===== config.mk =====
export PLATFORM = asap7
export DESIGN_NAME = uart_cmd_parser
export DESIGN_NICKNAME = d
export VERILOG_FILES = /design/src/rtl/uart_cmd_parser.sv
export SDC_FILE = /design/constraint.sdc
export NUM_CORES = 1
export LEC_CHECK = 0
export CORE_UTILIZATION = 65
export CORNER = TC
export CTS_CLUSTER_DIAMETER = 50
export CTS_CLUSTER_SIZE = 40
export DETAILED_ROUTE_END_ITERATION = 7
export DONT_BUFFER_PORTS = 1
export PLACE_DENSITY = 0.84
export SYNTH_ARGS = -nofsm -noshare
export SYNTH_HDL_FRONTEND = slang
export SYNTH_SLANG_ARGS = --single-unit

===== constraint.sdc =====
# times in ps, capacitances in fF
create_clock -name clk -period 970 [get_ports clk]
set_input_delay 97 -clock clk [delete_from_list [all_inputs] [get_ports clk]]
set_output_delay 97 -clock clk [all_outputs]
set_load 1 [all_outputs]

===== src/rtl/uart_cmd_parser.sv =====
// uart_cmd_parser: turns the UART byte stream into command frames
// (LEN_H, LEN_L, CMD, LEN payload bytes; LEN big-endian). It drives the SD
// command strobes and sector-address register, streams CMD 0x01 payload into
// the TX FIFO, and aborts a partial frame after an inter-byte gap.
// Handshake: a byte is consumed on every clk edge where rx_valid is high;
// there is no back-pressure toward the receiver. fifo_wr_en is a one-cycle
// write strobe and fifo_full is sampled with the byte that would be written.
module uart_cmd_parser #(
    parameter int TIMEOUT_CYC = 500000,
    parameter int CNT_W       = $clog2(TIMEOUT_CYC)
) (
    input  logic        clk,
    input  logic        rst,
    input  logic [7:0]  rx_data,
    input  logic        rx_valid,
    input  logic        fifo_full,
    output logic        fifo_wr_en,
    output logic [7:0]  fifo_wr_data,
    output logic        cmd_init_sd,
    output logic        cmd_read_sd,
    output logic        cmd_write_sd,
    output logic [31:0] sec_addr,
    output logic        frame_done,
    output logic        frame_err,
    output logic [2:0]  err_code,
    output logic        busy,
    output logic [1:0]  state_dbg
);

    typedef enum logic [1:0] {
        S_LEN_H = 2'd0,
        S_LEN_L = 2'd1,
        S_CMD   = 2'd2,
        S_PAY   = 2'd3
    } state_t;

    state_t      state_q, state_d;
    logic [15:0] len_q, len_d;
    logic [7:0]  cmd_q, cmd_d;
    logic [15:0] pay_cnt_q, pay_cnt_d;
    logic [CNT_W-1:0] cnt_q, cnt_d;
    logic        ovf_q, ovf_d;
    logic [31:0] hold_q, hold_d;
    logic [31:0] sec_q, sec_d;
    logic [2:0]  code_q, code_d;
    logic        wr_en_q, wr_en_d;
    logic [7:0]  wr_data_q, wr_data_d;
    logic        init_q, init_d, read_q, read_d, write_q, write_d;
    logic        done_q, done_d, err_q, err_d;
    logic        fin;
    logic [7:0]  fin_cmd;

    // State, frame bookkeeping and registered output strobes.
    always_ff @(posedge clk or posedge rst) begin
        if (rst) begin
            state_q   <= S_LEN_H;
            len_q     <= '0;
            cmd_q     <= '0;
            pay_cnt_q <= '0;
            cnt_q     <= '0;
            ovf_q     <= 1'b0;
            hold_q    <= '0;
            sec_q     <= '0;
            code_q    <= '0;
            wr_en_q   <= 1'b0;
            wr_data_q <= '0;
            init_q    <= 1'b0;
            read_q    <= 1'b0;
            write_q   <= 1'b0;
            done_q    <= 1'b0;
            err_q     <= 1'b0;
        end else begin
            state_q   <= state_d;
            len_q     <= len_d;
            cmd_q     <= cmd_d;
            pay_cnt_q <= pay_cnt_d;
            cnt_q     <= cnt_d;
            ovf_q     <= ovf_d;
            hold_q    <= hold_d;
            sec_q     <= sec_d;
            code_q    <= code_d;
            wr_en_q   <= wr_en_d;
            wr_data_q <= wr_data_d;
            init_q    <= init_d;
            read_q    <= read_d;
            write_q   <= write_d;
            done_q    <= done_d;
            err_q     <= err_d;
        end
    end

    // Next-state: byte parsing, payload routing, frame completion, timeout.
    always_comb begin
        state_d   = state_q;
        len_d     = len_q;
        cmd_d     = cmd_q;
        pay_cnt_d = pay_cnt_q;
        ovf_d     = ovf_q;
        hold_d    = hold_q;
        sec_d     = sec_q;
        code_d    = code_q;
        wr_en_d   = 1'b0;
        wr_data_d = wr_data_q;
        init_d    = 1'b0;
        read_d    = 1'b0;
        write_d   = 1'b0;
        done_d    = 1'b0;
        err_d     = 1'b0;
        fin       = 1'b0;
        fin_cmd   = cmd_q;
        cnt_d     = (rx_valid || state_q == S_LEN_H) ? '0 : cnt_q + CNT_W'(1);

        case (state_q)
            S_LEN_H: if (rx_valid) begin
                len_d[15:8] = rx_data;
                state_d     = S_LEN_L;
            end
            S_LEN_L: if (rx_valid) begin
                len_d[7:0] = rx_data;
                ovf_d      = 1'b0;   // fresh frame: no dropped bytes yet
                hold_d     = '0;
                state_d    = S_CMD;
            end
            S_CMD: if (rx_valid) begin
                cmd_d   = rx_data;
                fin_cmd = rx_data;   // zero-length frame completes on CMD
                if (len_q == 16'd0) begin
                    fin     = 1'b1;
                    state_d = S_LEN_H;
                end else begin
                    pay_cnt_d = len_q;
                    state_d   = S_PAY;
                end
            end
            S_PAY: if (rx_valid) begin
                pay_cnt_d = pay_cnt_q - 16'd1;
                if (cmd_q == 8'h01) begin
                    if (fifo_full) begin
                        ovf_d = 1'b1;
                    end else begin
                        wr_en_d   = 1'b1;
                        wr_data_d = rx_data;
                    end
                end
                if (cmd_q == 8'h05) begin
                    hold_d = {hold_q[23:0], rx_data};
                end
                if (pay_cnt_q == 16'd1) begin
                    fin     = 1'b1;
                    state_d = S_LEN_H;
                end
            end
            default: state_d = S_LEN_H;
        endcase

        // Completion uses the _d views so the final byte is included.
        if (fin) begin
            case (fin_cmd)
                8'h01: begin
                    if (ovf_d) begin
                        err_d  = 1'b1;
                        code_d = 3'd4;
                    end else begin
                        done_d = 1'b1;
                    end
                end
                8'h02: begin init_d  = 1'b1; done_d = 1'b1; end
                8'h03: begin read_d  = 1'b1; done_d = 1'b1; end
                8'h04: begin write_d = 1'b1; done_d = 1'b1; end
                8'h05: begin
                    if (len_q == 16'd4) begin
                        sec_d  = hold_d;
                        done_d = 1'b1;
                    end else begin
                        err_d  = 1'b1;
                        code_d = 3'd2;
                    end
                end
                default: begin
                    err_d  = 1'b1;
                    code_d = 3'd1;
                end
            endcase
        end

        // Inter-byte gap expired; a byte arriving on the same edge wins.
        if (!rx_valid && state_q != S_LEN_H && cnt_q == CNT_W'(TIMEOUT_CYC - 1)) begin
            state_d = S_LEN_H;
            err_d   = 1'b1;
            code_d  = 3'd3;
            cnt_d   = '0;
        end
    end

    assign fifo_wr_en   = wr_en_q;
    assign fifo_wr_data = wr_data_q;
    assign cmd_init_sd  = init_q;
    assign cmd_read_sd  = read_q;
    assign cmd_write_sd = write_q;
    assign sec_addr     = sec_q;
    assign frame_done   = done_q;
    assign frame_err    = err_q;
    assign err_code     = code_q;
    assign busy         = (state_q != S_LEN_H);
    assign state_dbg    = state_q;

endmodule


==> results.toml, run 1 <==
[worst_setup_path]
r2r_slack_ps = 444
startpoint_type = "flop"
critPathKind = "flop to flop"
cp.required_ps = 1033
critPathMaxFanout = 64
reg2regPathDepth = 7
endpoint = "sec_addr[4]$_DFFE_PP0P_"
critPathLaunch = "state_dbg[0]$_DFFE_PP0P_"
end_kind = "flop"
cp_data_arrival_time_ps = 589
r2r_end = "sec_addr[4]$_DFFE_PP0P_"
reg2reg_from = "state_dbg[0]$_DFFE_PP0P_"

[yosys]
synth_compound_area_share_pct = 19.3
netlist_area_sq_um = 103
yosysMostFrequentCell = "DFFASRHQNx1"
synth_top_cell_by_area = "DFFASRHQNx1"
synth_comb_area_leader = "simple AND/OR/NAND/NOR gates"
yosys.area_share.simple_pct = 21.2
syn-mean-instance-area_sq_um = 0.151
seq_area_frac_synth_pct = 52.5
synth-adder-area-share_pct = 0
synth_common_cells = "DFFASRHQNx1 (143), INVx1 (84), NAND2x1 (82)"
postSynthCellCount = 683
ys_ff_latch = 143
synth_top_area_share_pct = 52.5
synth_ff_type = "DFFASRHQNx1"
ys_top_cells_by_area = "DFFASRHQNx1 (53%), OA21x2 (7.9%), NAND2x1 (7.0%)"
synth_cell_types = 37
synthXorXnorAreaFrac_pct = 0.622
yosys_warnings = 1
async_reset_ff_share_pct = 100

[route]
vias = 6825
wl_m4_um = 228
dr.pass1.iters = 4
drtIter0Drc = 268
dr_wl_m3_um = 936
post-route-drc-count = 0
vias_per_cell = 7.43
ant_nets = 0
wl_per_cell_um = 2.05
drt-m2-wl_um = 662
wirelength_mm = 1.88

[sta]
worst_hold_slack_ps = 12.9
final_max_slew_viol_count = 0
rsz0062_at_grt = "false"
worstMarginPinSlew_ps = 252
fin_setup_tns_ps = 0
setup_viol = 0
layout_min_cycle_time_ps = 526
fin_skew_ps = 9.67
max_clock_freq_ghz = 1.90
finalHoldViolCount = 0
slew_headroom_pct = 21.1
final.period_utilization_pct = 54.2

[floorplanning]
initial_core_util_pct = 66.3
fp.dieArea_sq_um = 213
io_pins = 64
chipHeight_um = 14.6
core_area_sq_um = 156
die_w_um = 14.6
row_count = 46

[clocking]
cts_buffer_depth = 2
cts.sinks = 143
insertion_delay_ps = 89
path_clk_slew_ps = 16
cts_tree = "done"
cts_setup_buffers = 0
cts-buffers-inserted = 17
hold_buffers = 0
root_buffer = "BUFx4"
cts_resized = 0
cts_max_level = 4

[global_routing]
groute.usage.overall_pct = 11.0
grt_first_pass_wirelength_mm = 3.04
grt_start_max_net_pins = 78
grt-ovfl-total = 0
grt_pass1_vias = 6038

[power]
powerDensity_nw_per_um2 = 4430
p_leak_uw = 0.0812
max-vdd-ir-drop_mv = 1.50

[placed_design]
hpwl_mm = 1.30
port_buffers = 0
place_congestion = 0.576

[layout]
syn_to_final_growth_pct = 11.5
num-fill-cells = 731
fin_nets = 826
antenna_cells = 0
layout-drive-gt1-share_pct = 19.2

[flow_run]
drv_cap = 0

[hold_path]
min_path_type = "input port to async pin"

[run_status]
status = "finished, final reports clean"
flip-flops by register name (all words and copies together), names as in the netlist, 2 cells and up:
name and cells:
state_dbg 2, hold_q 32, pay_cnt_q 16, cnt_q 19
len_q 16, sec_addr 32, fifo_wr_data 8, cmd_q 8
err_code 3
worst min path at each step:
stage	end	slack, ps
floorplan	hold_q[24]$_DFF_PP0_	55
finish	sec_addr[20]$_DFFE_PP0P_	13
detailed placement	hold_q[8]$_DFF_PP0_	57
CTS	len_q[9]$_DFFE_PP0P_	16
global route	len_q[9]$_DFFE_PP0P_	9
global placement	hold_q[8]$_DFF_PP0_	57
worst max-delay path, stage by stage (launching register included):
cell,delay (ps)
DFFASRHQNx1,113
INVx2,45
OR3x1,75
AO21x1,49
NAND2x1,26
OR5x1,26
BUFx3,67
OA21x2,53
area by class of cell:
type	count	area (sq um)	share of cell area (%)
Tie cell	143	6.25	5.43
Timing Repair Buffer	2	0.175	0.152
Inverter	86	3.88	3.37
Multi-Input combinational cell	421	42.4	36.9
Sequential cell	143	54.2	47.1
Tap cell	92	2.68	2.33
Clock buffer	19	3.78	3.28
Clock inverter	13	1.68	1.46
stage by stage:
stage	power (uW)	cell area, sq um	worst slack [ps]	instances	utilization, %
2_1_floorplan	335	109	486	825	-
3_3_place_gp	344	110	481	887	70.5
3_5_place_dp	347	110	471	887	70.5
4_1_cts	509	115	468	919	74.0
5_1_grt	524	115	438	919	74.0
6_report	510	115	444	919	74.0
logic make-up after synthesis:
| logic type | count (synthesis) |
|---|---|
| xor+xnor | 4 |
| compound gates | 179 |
| other cells | 1 |
| simple gates | 238 |
| flops | 143 |
| buf+inv | 118 |
layout by cell type, fill, tap and decap left out, types with 2 or more instances in the layout:
| cell type | n |
|---|---|
| INVx6 | 3 |
| INVx3 | 5 |
| AND5x1 | 12 |
| BUFx10 | 18 |
| TIEHIx1 | 143 |
| AOI21x1 | 6 |
| BUFx3 | 2 |
| NAND2x1 | 82 |
| NAND3x1 | 3 |
| AND3x1 | 34 |
| NOR2x1 | 13 |
| OR5x1 | 3 |
| DFFASRHQNx1 | 143 |
| INVx5 | 3 |
| OAI22x1 | 8 |
| AO32x1 | 6 |
| OA31x2 | 2 |
| AO21x1 | 23 |
| OR3x1 | 42 |
| XOR2x2 | 2 |
| OR4x1 | 3 |
| AND3x2 | 2 |
| INVx1 | 83 |
| OA21x2 | 80 |
| OA211x2 | 3 |
| INVx4 | 2 |
| OAI21x1 | 41 |
| AND2x2 | 15 |
| AOI211x1 | 2 |
| AND4x1 | 14 |
| XNOR2x2 | 2 |
| AOI22x1 | 6 |
| OR2x2 | 13 |
where the power goes:
| part | internal, uW | switching [uW] | leakage [uW] | total [uW] |
|---|---|---|---|---|
| Sequential | 175 | 37.0 | 0.0247 | 212 |
| Combinational | 58.5 | 76.1 | 0.0493 | 135 |
| Clock | 88.2 | 75.5 | 0.00717 | 164 |
| Total | 321 | 189 | 0.0812 | 510 |
per-layer routing:
metal  GRT usage [%]  part of all wire (%)  vias up
M6                 0                     0        0
M5              3.25                   2.8        2
M1                 -                     -     2435
M3              21.1                    50      498
M2              26.1                    35     3824
M7                 0                     0        -
M4              4.15                    12       66
No activity file was read; power rests on OpenSTA's default activity.
==> run 2: changes to the inputs <==
CORE_UTILIZATION = 63   (was 65)
PLACE_DENSITY = 0.81   (was 0.84)
clock period = 549 ps   (was 970 ps; I/O delays follow)
==> run 2 against run 1 <==
- the flow now finishes with violations (hold timing)
- clock skew down 3.4 ps
- register-to-register slack got worse by 330 ps
- clock-buffer cell count up 9
- setup slack got worse by 330 ps
- critical path type unchanged
- critical endpoint is now sec_addr[0]$_DFFE_PP0P_
- largest power group unchanged
==> results.toml, run 2 (synthesis gave the netlist of run 1 again) <==
[worst_setup_path]
cp.depth = 9
path_delay_family = "simple AND/OR/NAND/NOR gates"
r2r_slack_ps = 119
end_kind = "flop"
cp_slowest_stage_delay_ps = 64
cp.required_ps = 612
cp_data_arrival_time_ps = 493
startpoint_type = "flop"
reg2reg_from = "state_dbg[0]$_DFFE_PP0P_"
critPathMaxFanout = 64
critPathKind = "flop to flop"
r2r_end = "sec_addr[0]$_DFFE_PP0P_"
crit_buf_inv = 3
cpMostUsedCell = "NAND2x1"
slowest_stage = "OR3x1"
reg2regPathDepth = 9
crit_chain = "BUFx3 > INVx2 > OR3x1 > AO21x1 > NAND2x1 > OR5x1 > BUFx6f > NAND2x1 > OA21x2"

[sta]
slew_headroom_pct = 18.8
final.period_utilization_pct = 78.3
setup_viol = 0
final_max_slew_viol_count = 0
layout_min_cycle_time_ps = 430
finalHoldViolCount = 8
fin_skew_ps = 6.31
worst_hold_slack_ps = -1.54
setup_ws_ps = 119
rsz0062_at_grt = "false"
max_clock_freq_ghz = 2.33
worstMarginPinSlew_ps = 260
fin_setup_tns_ps = 0

[clocking]
cts.sinks = 143
cts-buffers-inserted = 17
cts_buffer_depth = 2
root_buffer = "BUFx4"
cts_max_level = 4
insertion_delay_ps = 84
cts_tree = "done"
path_clk_slew_ps = 16
cts_setup_buffers = 0
cts_resized = 0
hold_buffers = 12

[layout]
antenna_cells = 0
syn_to_final_growth_pct = 12.7
num-fill-cells = 785
fin_nets = 842
final_cell_mix = "DFFASRHQNx1 (143), TIEHIx1 (143), INVx1 (83)"
layout-drive-gt1-share_pct = 20.7

[floorplanning]
chipHeight_um = 14.8
row_count = 47
initial_core_util_pct = 63.8
fp.dieArea_sq_um = 219
die_w_um = 14.8
core_area_sq_um = 162
io_pins = 64

[route]
dr.pass1.iters = 4
wl_per_cell_um = 2.08
vias = 6988
wirelength_mm = 1.94
highest_layer = "M5"
vias_per_cell = 7.47
drt-m2-wl_um = 655
wl_m4_um = 255
dr_wl_m3_um = 977
drtIter0Drc = 226
post-route-drc-count = 0
ant_nets = 0

[global_routing]
groute.usage.overall_pct = 11.3
grt_pass1_vias = 6168
grt_start_max_net_pins = 106
grt_first_pass_wirelength_mm = 3.11
grt-ovfl-total = 0

[power]
p_leak_uw = 0.0832
powerDensity_nw_per_um2 = 7870
power_uw = 915
max-vdd-ir-drop_mv = 4.28

[placed_design]
hpwl_mm = 1.34
port_buffers = 0
place_ws_ps = 132
place_congestion = 0.586

[run_status]
status = "complete, but fails checks"
violations = "hold timing"

[flow_run]
drv_cap = 0

[hold_path]
min_path_type = "input port to async pin"
## run 2: changes by cell type in the layout (fill, tap and decap cells not counted)
cell / previous run / this run
CKINVDCx5p33: 1 / 0
BUFx6f: 0 / 2
BUFx3: 2 / 3
BUFx8: 0 / 7
INVx5: 3 / 1
INVx3: 5 / 2
BUFx10: 18 / 17
INVx6: 3 / 0
BUFx2: 0 / 16
CKINVDCx6p67: 1 / 0
## run 2: final cells by class
cell class | count | area [sq um] | area share [%]
clock inverters | 3 | 0.233 | 0.201
inverters | 86 | 3.88 | 3.34
tie cells | 143 | 6.25 | 5.38
clock buffers | 28 | 5.02 | 4.31
well taps | 94 | 2.74 | 2.36
repair buffers | 18 | 1.50 | 1.29
flip-flops and latches | 143 | 54.2 | 46.6
multi-input cells | 421 | 42.4 | 36.5
## run 2: how the worst max path moves through the flow
stage | slack [ps] | end | start
4_1_cts | 127 | sec_addr[13]$_DFFE_PP0P_ | state_dbg[0]$_DFFE_PP0P_
3_5_place_dp | 132 | sec_addr[5]$_DFFE_PP0P_ | state_dbg[0]$_DFFE_PP0P_
5_1_grt | 98 | sec_addr[13]$_DFFE_PP0P_ | state_dbg[0]$_DFFE_PP0P_
3_3_place_gp | 142 | sec_addr[2]$_DFFE_PP0P_ | state_dbg[0]$_DFFE_PP0P_
2_1_floorplan | 107 | cmd_init_sd$_DFF_PP0_ | rst
6_report | 119 | sec_addr[0]$_DFFE_PP0P_ | state_dbg[0]$_DFFE_PP0P_
## run 2: where the power goes
| part | internal (uW) | leakage [uW] | switching (uW) |
|---|---|---|---|
| Combinational | 107 | 0.0510 | 142 |
| Clock | 184 | 0.00747 | 112 |
| Sequential | 309 | 0.0247 | 60.4 |
| Total | 600 | 0.0832 | 315 |
## run 2: layer usage
layer	track usage, %	vias up
M5	3.44	0
M3	22.2	613
M4	3.16	60
M1	-	2466
M7	0	-
M2	26.8	3849
M6	0	0
## run 2: stage by stage
step           std cells  hold slack (ps)  area, sq um  utilization [%]
6_report             936            -1.54          116             71.9
4_1_cts              935            0.771          116             71.9
5_1_grt              936           0.0715          116             71.9
2_1_floorplan        825             55.4          109                -
3_5_place_dp         892             57.8          110             68.1
3_3_place_gp         892             57.0          110             68.1
==> run 3: changes to the inputs <==
CORE_UTILIZATION = 57   (was 63)
PLACE_DENSITY = 0.78   (was 0.81)
clock period = 363 ps   (was 549 ps; I/O delays follow)
==> run 3 against run 2 <==
- the flow finishes with violations (hold timing, setup timing)
- sequential power increased by 42%
- cell area up 6.5%
- cell count rose by 8.9%
- via count grew 4.5%
- non-clock buffer count rose by 78
- utilization down 2.0 points
- setup slack got worse by 120 ps
- flip-flop and latch count stayed put
- register-to-register slack lost 120 ps
- critical path depth stayed put
- die area up 9.1%
- clock skew is 0.80 ps lower
- critical endpoint is now sec_addr[23]$_DFFE_PP0P_
- largest power group unchanged
==> results.toml, run 3 (synthesis gave the netlist of run 1 again) <==
[route]
dr.pass1.iters = 4
wl_per_cell_um = 2.06
ant_nets = 0
wirelength_mm = 2.10
vias_per_cell = 7.16
drtIter0Drc = 277
vias = 7299
post-route-drc-count = 0

[layout]
post-route-util_pct = 69.9
final-instance-count-excl-fill = 1019
syn_to_final_growth_pct = 20.0
fin_nets = 920
layout-drive-gt1-share_pct = 27.6
antenna_cells = 0
final_cell_mix = "DFFASRHQNx1 (143), TIEHIx1 (143), INVx1 (83)"
num-fill-cells = 804

[clocking]
root_buffer = "BUFx4"
insertion_delay_ps = 84
cts_buffer_depth = 2
cts-buffers-inserted = 17
cts_max_level = 4
cts_tree = "done"
path_clk_slew_ps = 16
cts.sinks = 143

[sta]
finalHoldViolCount = 17
setup_ws_ps = -1.29
setup_viol = 4
max_clock_freq_ghz = 2.75
final.period_utilization_pct = 100
layout_min_cycle_time_ps = 364
worstMarginPinSlew_ps = 234
final_max_slew_viol_count = 0
slew_headroom_pct = 26.9
fin_skew_ps = 5.51
fin_setup_tns_ps = -3.14
worst_hold_slack_ps = -3.71

[power]
powerDensity_nw_per_um2 = 11900
p_sw_uw = 536
p_comb_share_pct = 34.9
max-vdd-ir-drop_mv = 4.20
p_leak_uw = 0.0942
p_int_uw = 942
swShare_pct = 36.3
power_uw = 1480
clkPwrFrac_pct = 29.7
pwr-share-seq_pct = 35.4

[worst_setup_path]
reg2regPathDepth = 9
cp_slowest_stage_delay_ps = 71
critPathMaxFanout = 31
cpMostUsedCell = "NAND2x1"
r2r_slack_ps = -1
crit_chain = "BUFx6f > INVx5 > AND4x1 > OA22x2 > NAND2x1 > OR5x1 > BUFx10 > NAND2x1 > OA21x2"
cp_data_arrival_time_ps = 428
end_kind = "flop"
critPathKind = "flop to flop"
cp.required_ps = 427
startpoint_type = "flop"
slowest_stage = "DFFASRHQNx1"

[placed_design]
dp_cells = 943
place_congestion = 0.593
port_buffers = 0
hpwl_mm = 1.43

[floorplanning]
die_w_um = 15.5
core_area_sq_um = 177
io_pins = 64
row_count = 49
fp.dieArea_sq_um = 239
chipHeight_um = 15.5
initial_core_util_pct = 58.2

[global_routing]
grt_start_max_net_pins = 101
grt_first_pass_wirelength_mm = 3.39
grt_pass1_vias = 6723
grt-ovfl-total = 0
groute.usage.overall_pct = 10.8

[run_status]
violations = "hold timing, setup timing"
status = "complete, but fails checks"

[flow_run]
drv_cap = 0

[hold_path]
min_path_type = "input port to async pin"
## run 3: layer usage
| metal | vias up | GRT usage, % | routed length [um] |
|---|---|---|---|
| M6 | 0 | 0 | 0 |
| M1 | 2622 | - | - |
| M2 | 4055 | 25.6 | 706 |
| M7 | - | 0 | 0 |
| M4 | 64 | 2.89 | 254 |
| M5 | 0 | 2.73 | 52 |
| M3 | 558 | 21.8 | 1090 |
## run 3: worst paths after layout
check,from,endpoint
worst max-delay path,state_dbg[1]$_DFFE_PP0P_,sec_addr[23]$_DFFE_PP0P_
worst min-delay path,rst,hold_q[30]$_DFF_PP0_
worst max register to register,state_dbg[1]$_DFFE_PP0P_,sec_addr[23]$_DFFE_PP0P_
worst min register to register,hold_q[0]$_DFF_PP0_,hold_q[8]$_DFF_PP0_
max in group asynchronous,rst,sec_addr[2]$_DFFE_PP0P_
min in group clk,rx_data[3],hold_q[3]$_DFF_PP0_
## run 3: through the flow
step           instance area (sq um)  worst slack (ps)
6_report                         124             -1.29
5_1_grt                          124             -4.42
4_1_cts                          123              3.20
3_5_place_dp                     115              8.72
3_3_place_gp                     115              13.8
2_1_floorplan                    109             -2.88
## run 3: layout make-up
cell class	count	area, sq um	area share [%]
Clock buffer	20	3.82	3.08
Clock inverter	12	1.66	1.34
Inverter	86	3.88	3.13
Multi-Input combinational cell	421	42.6	34.4
Sequential cell	143	54.2	43.8
Tap cell	98	2.86	2.31
Tie cell	143	6.25	5.05
Timing Repair Buffer	96	8.51	6.88
## run 3: repair_timing
action | CTS | global route
endpoints found under the hold margin | 99 | 4
setup endpoints to repair | 0 | 41
resized for setup | 0 | 6
hold buffers | 36 | 4
setup buffers | 0 | 4
## run 3: critical path: cells and delay by family, from the launching register on
family                 cells  cell delay (ps)
buffers and inverters      3               76
flip-flops                 1               71
AO/OA/AOI/OAI              2               54
AND/OR/NAND/NOR            4              131
## run 3: power by group through the flow
| stage | registers, uW | logic, uW | clock network, uW |
|---|---|---|---|
| 2_1_floorplan | 547 | 347 | 0 |
| 6_report | 524 | 515 | 439 |
| 3_3_place_gp | 532 | 480 | 0 |
| 5_1_grt | 527 | 538 | 456 |
| 4_1_cts | 525 | 496 | 441 |
| 3_5_place_dp | 533 | 486 | 0 |
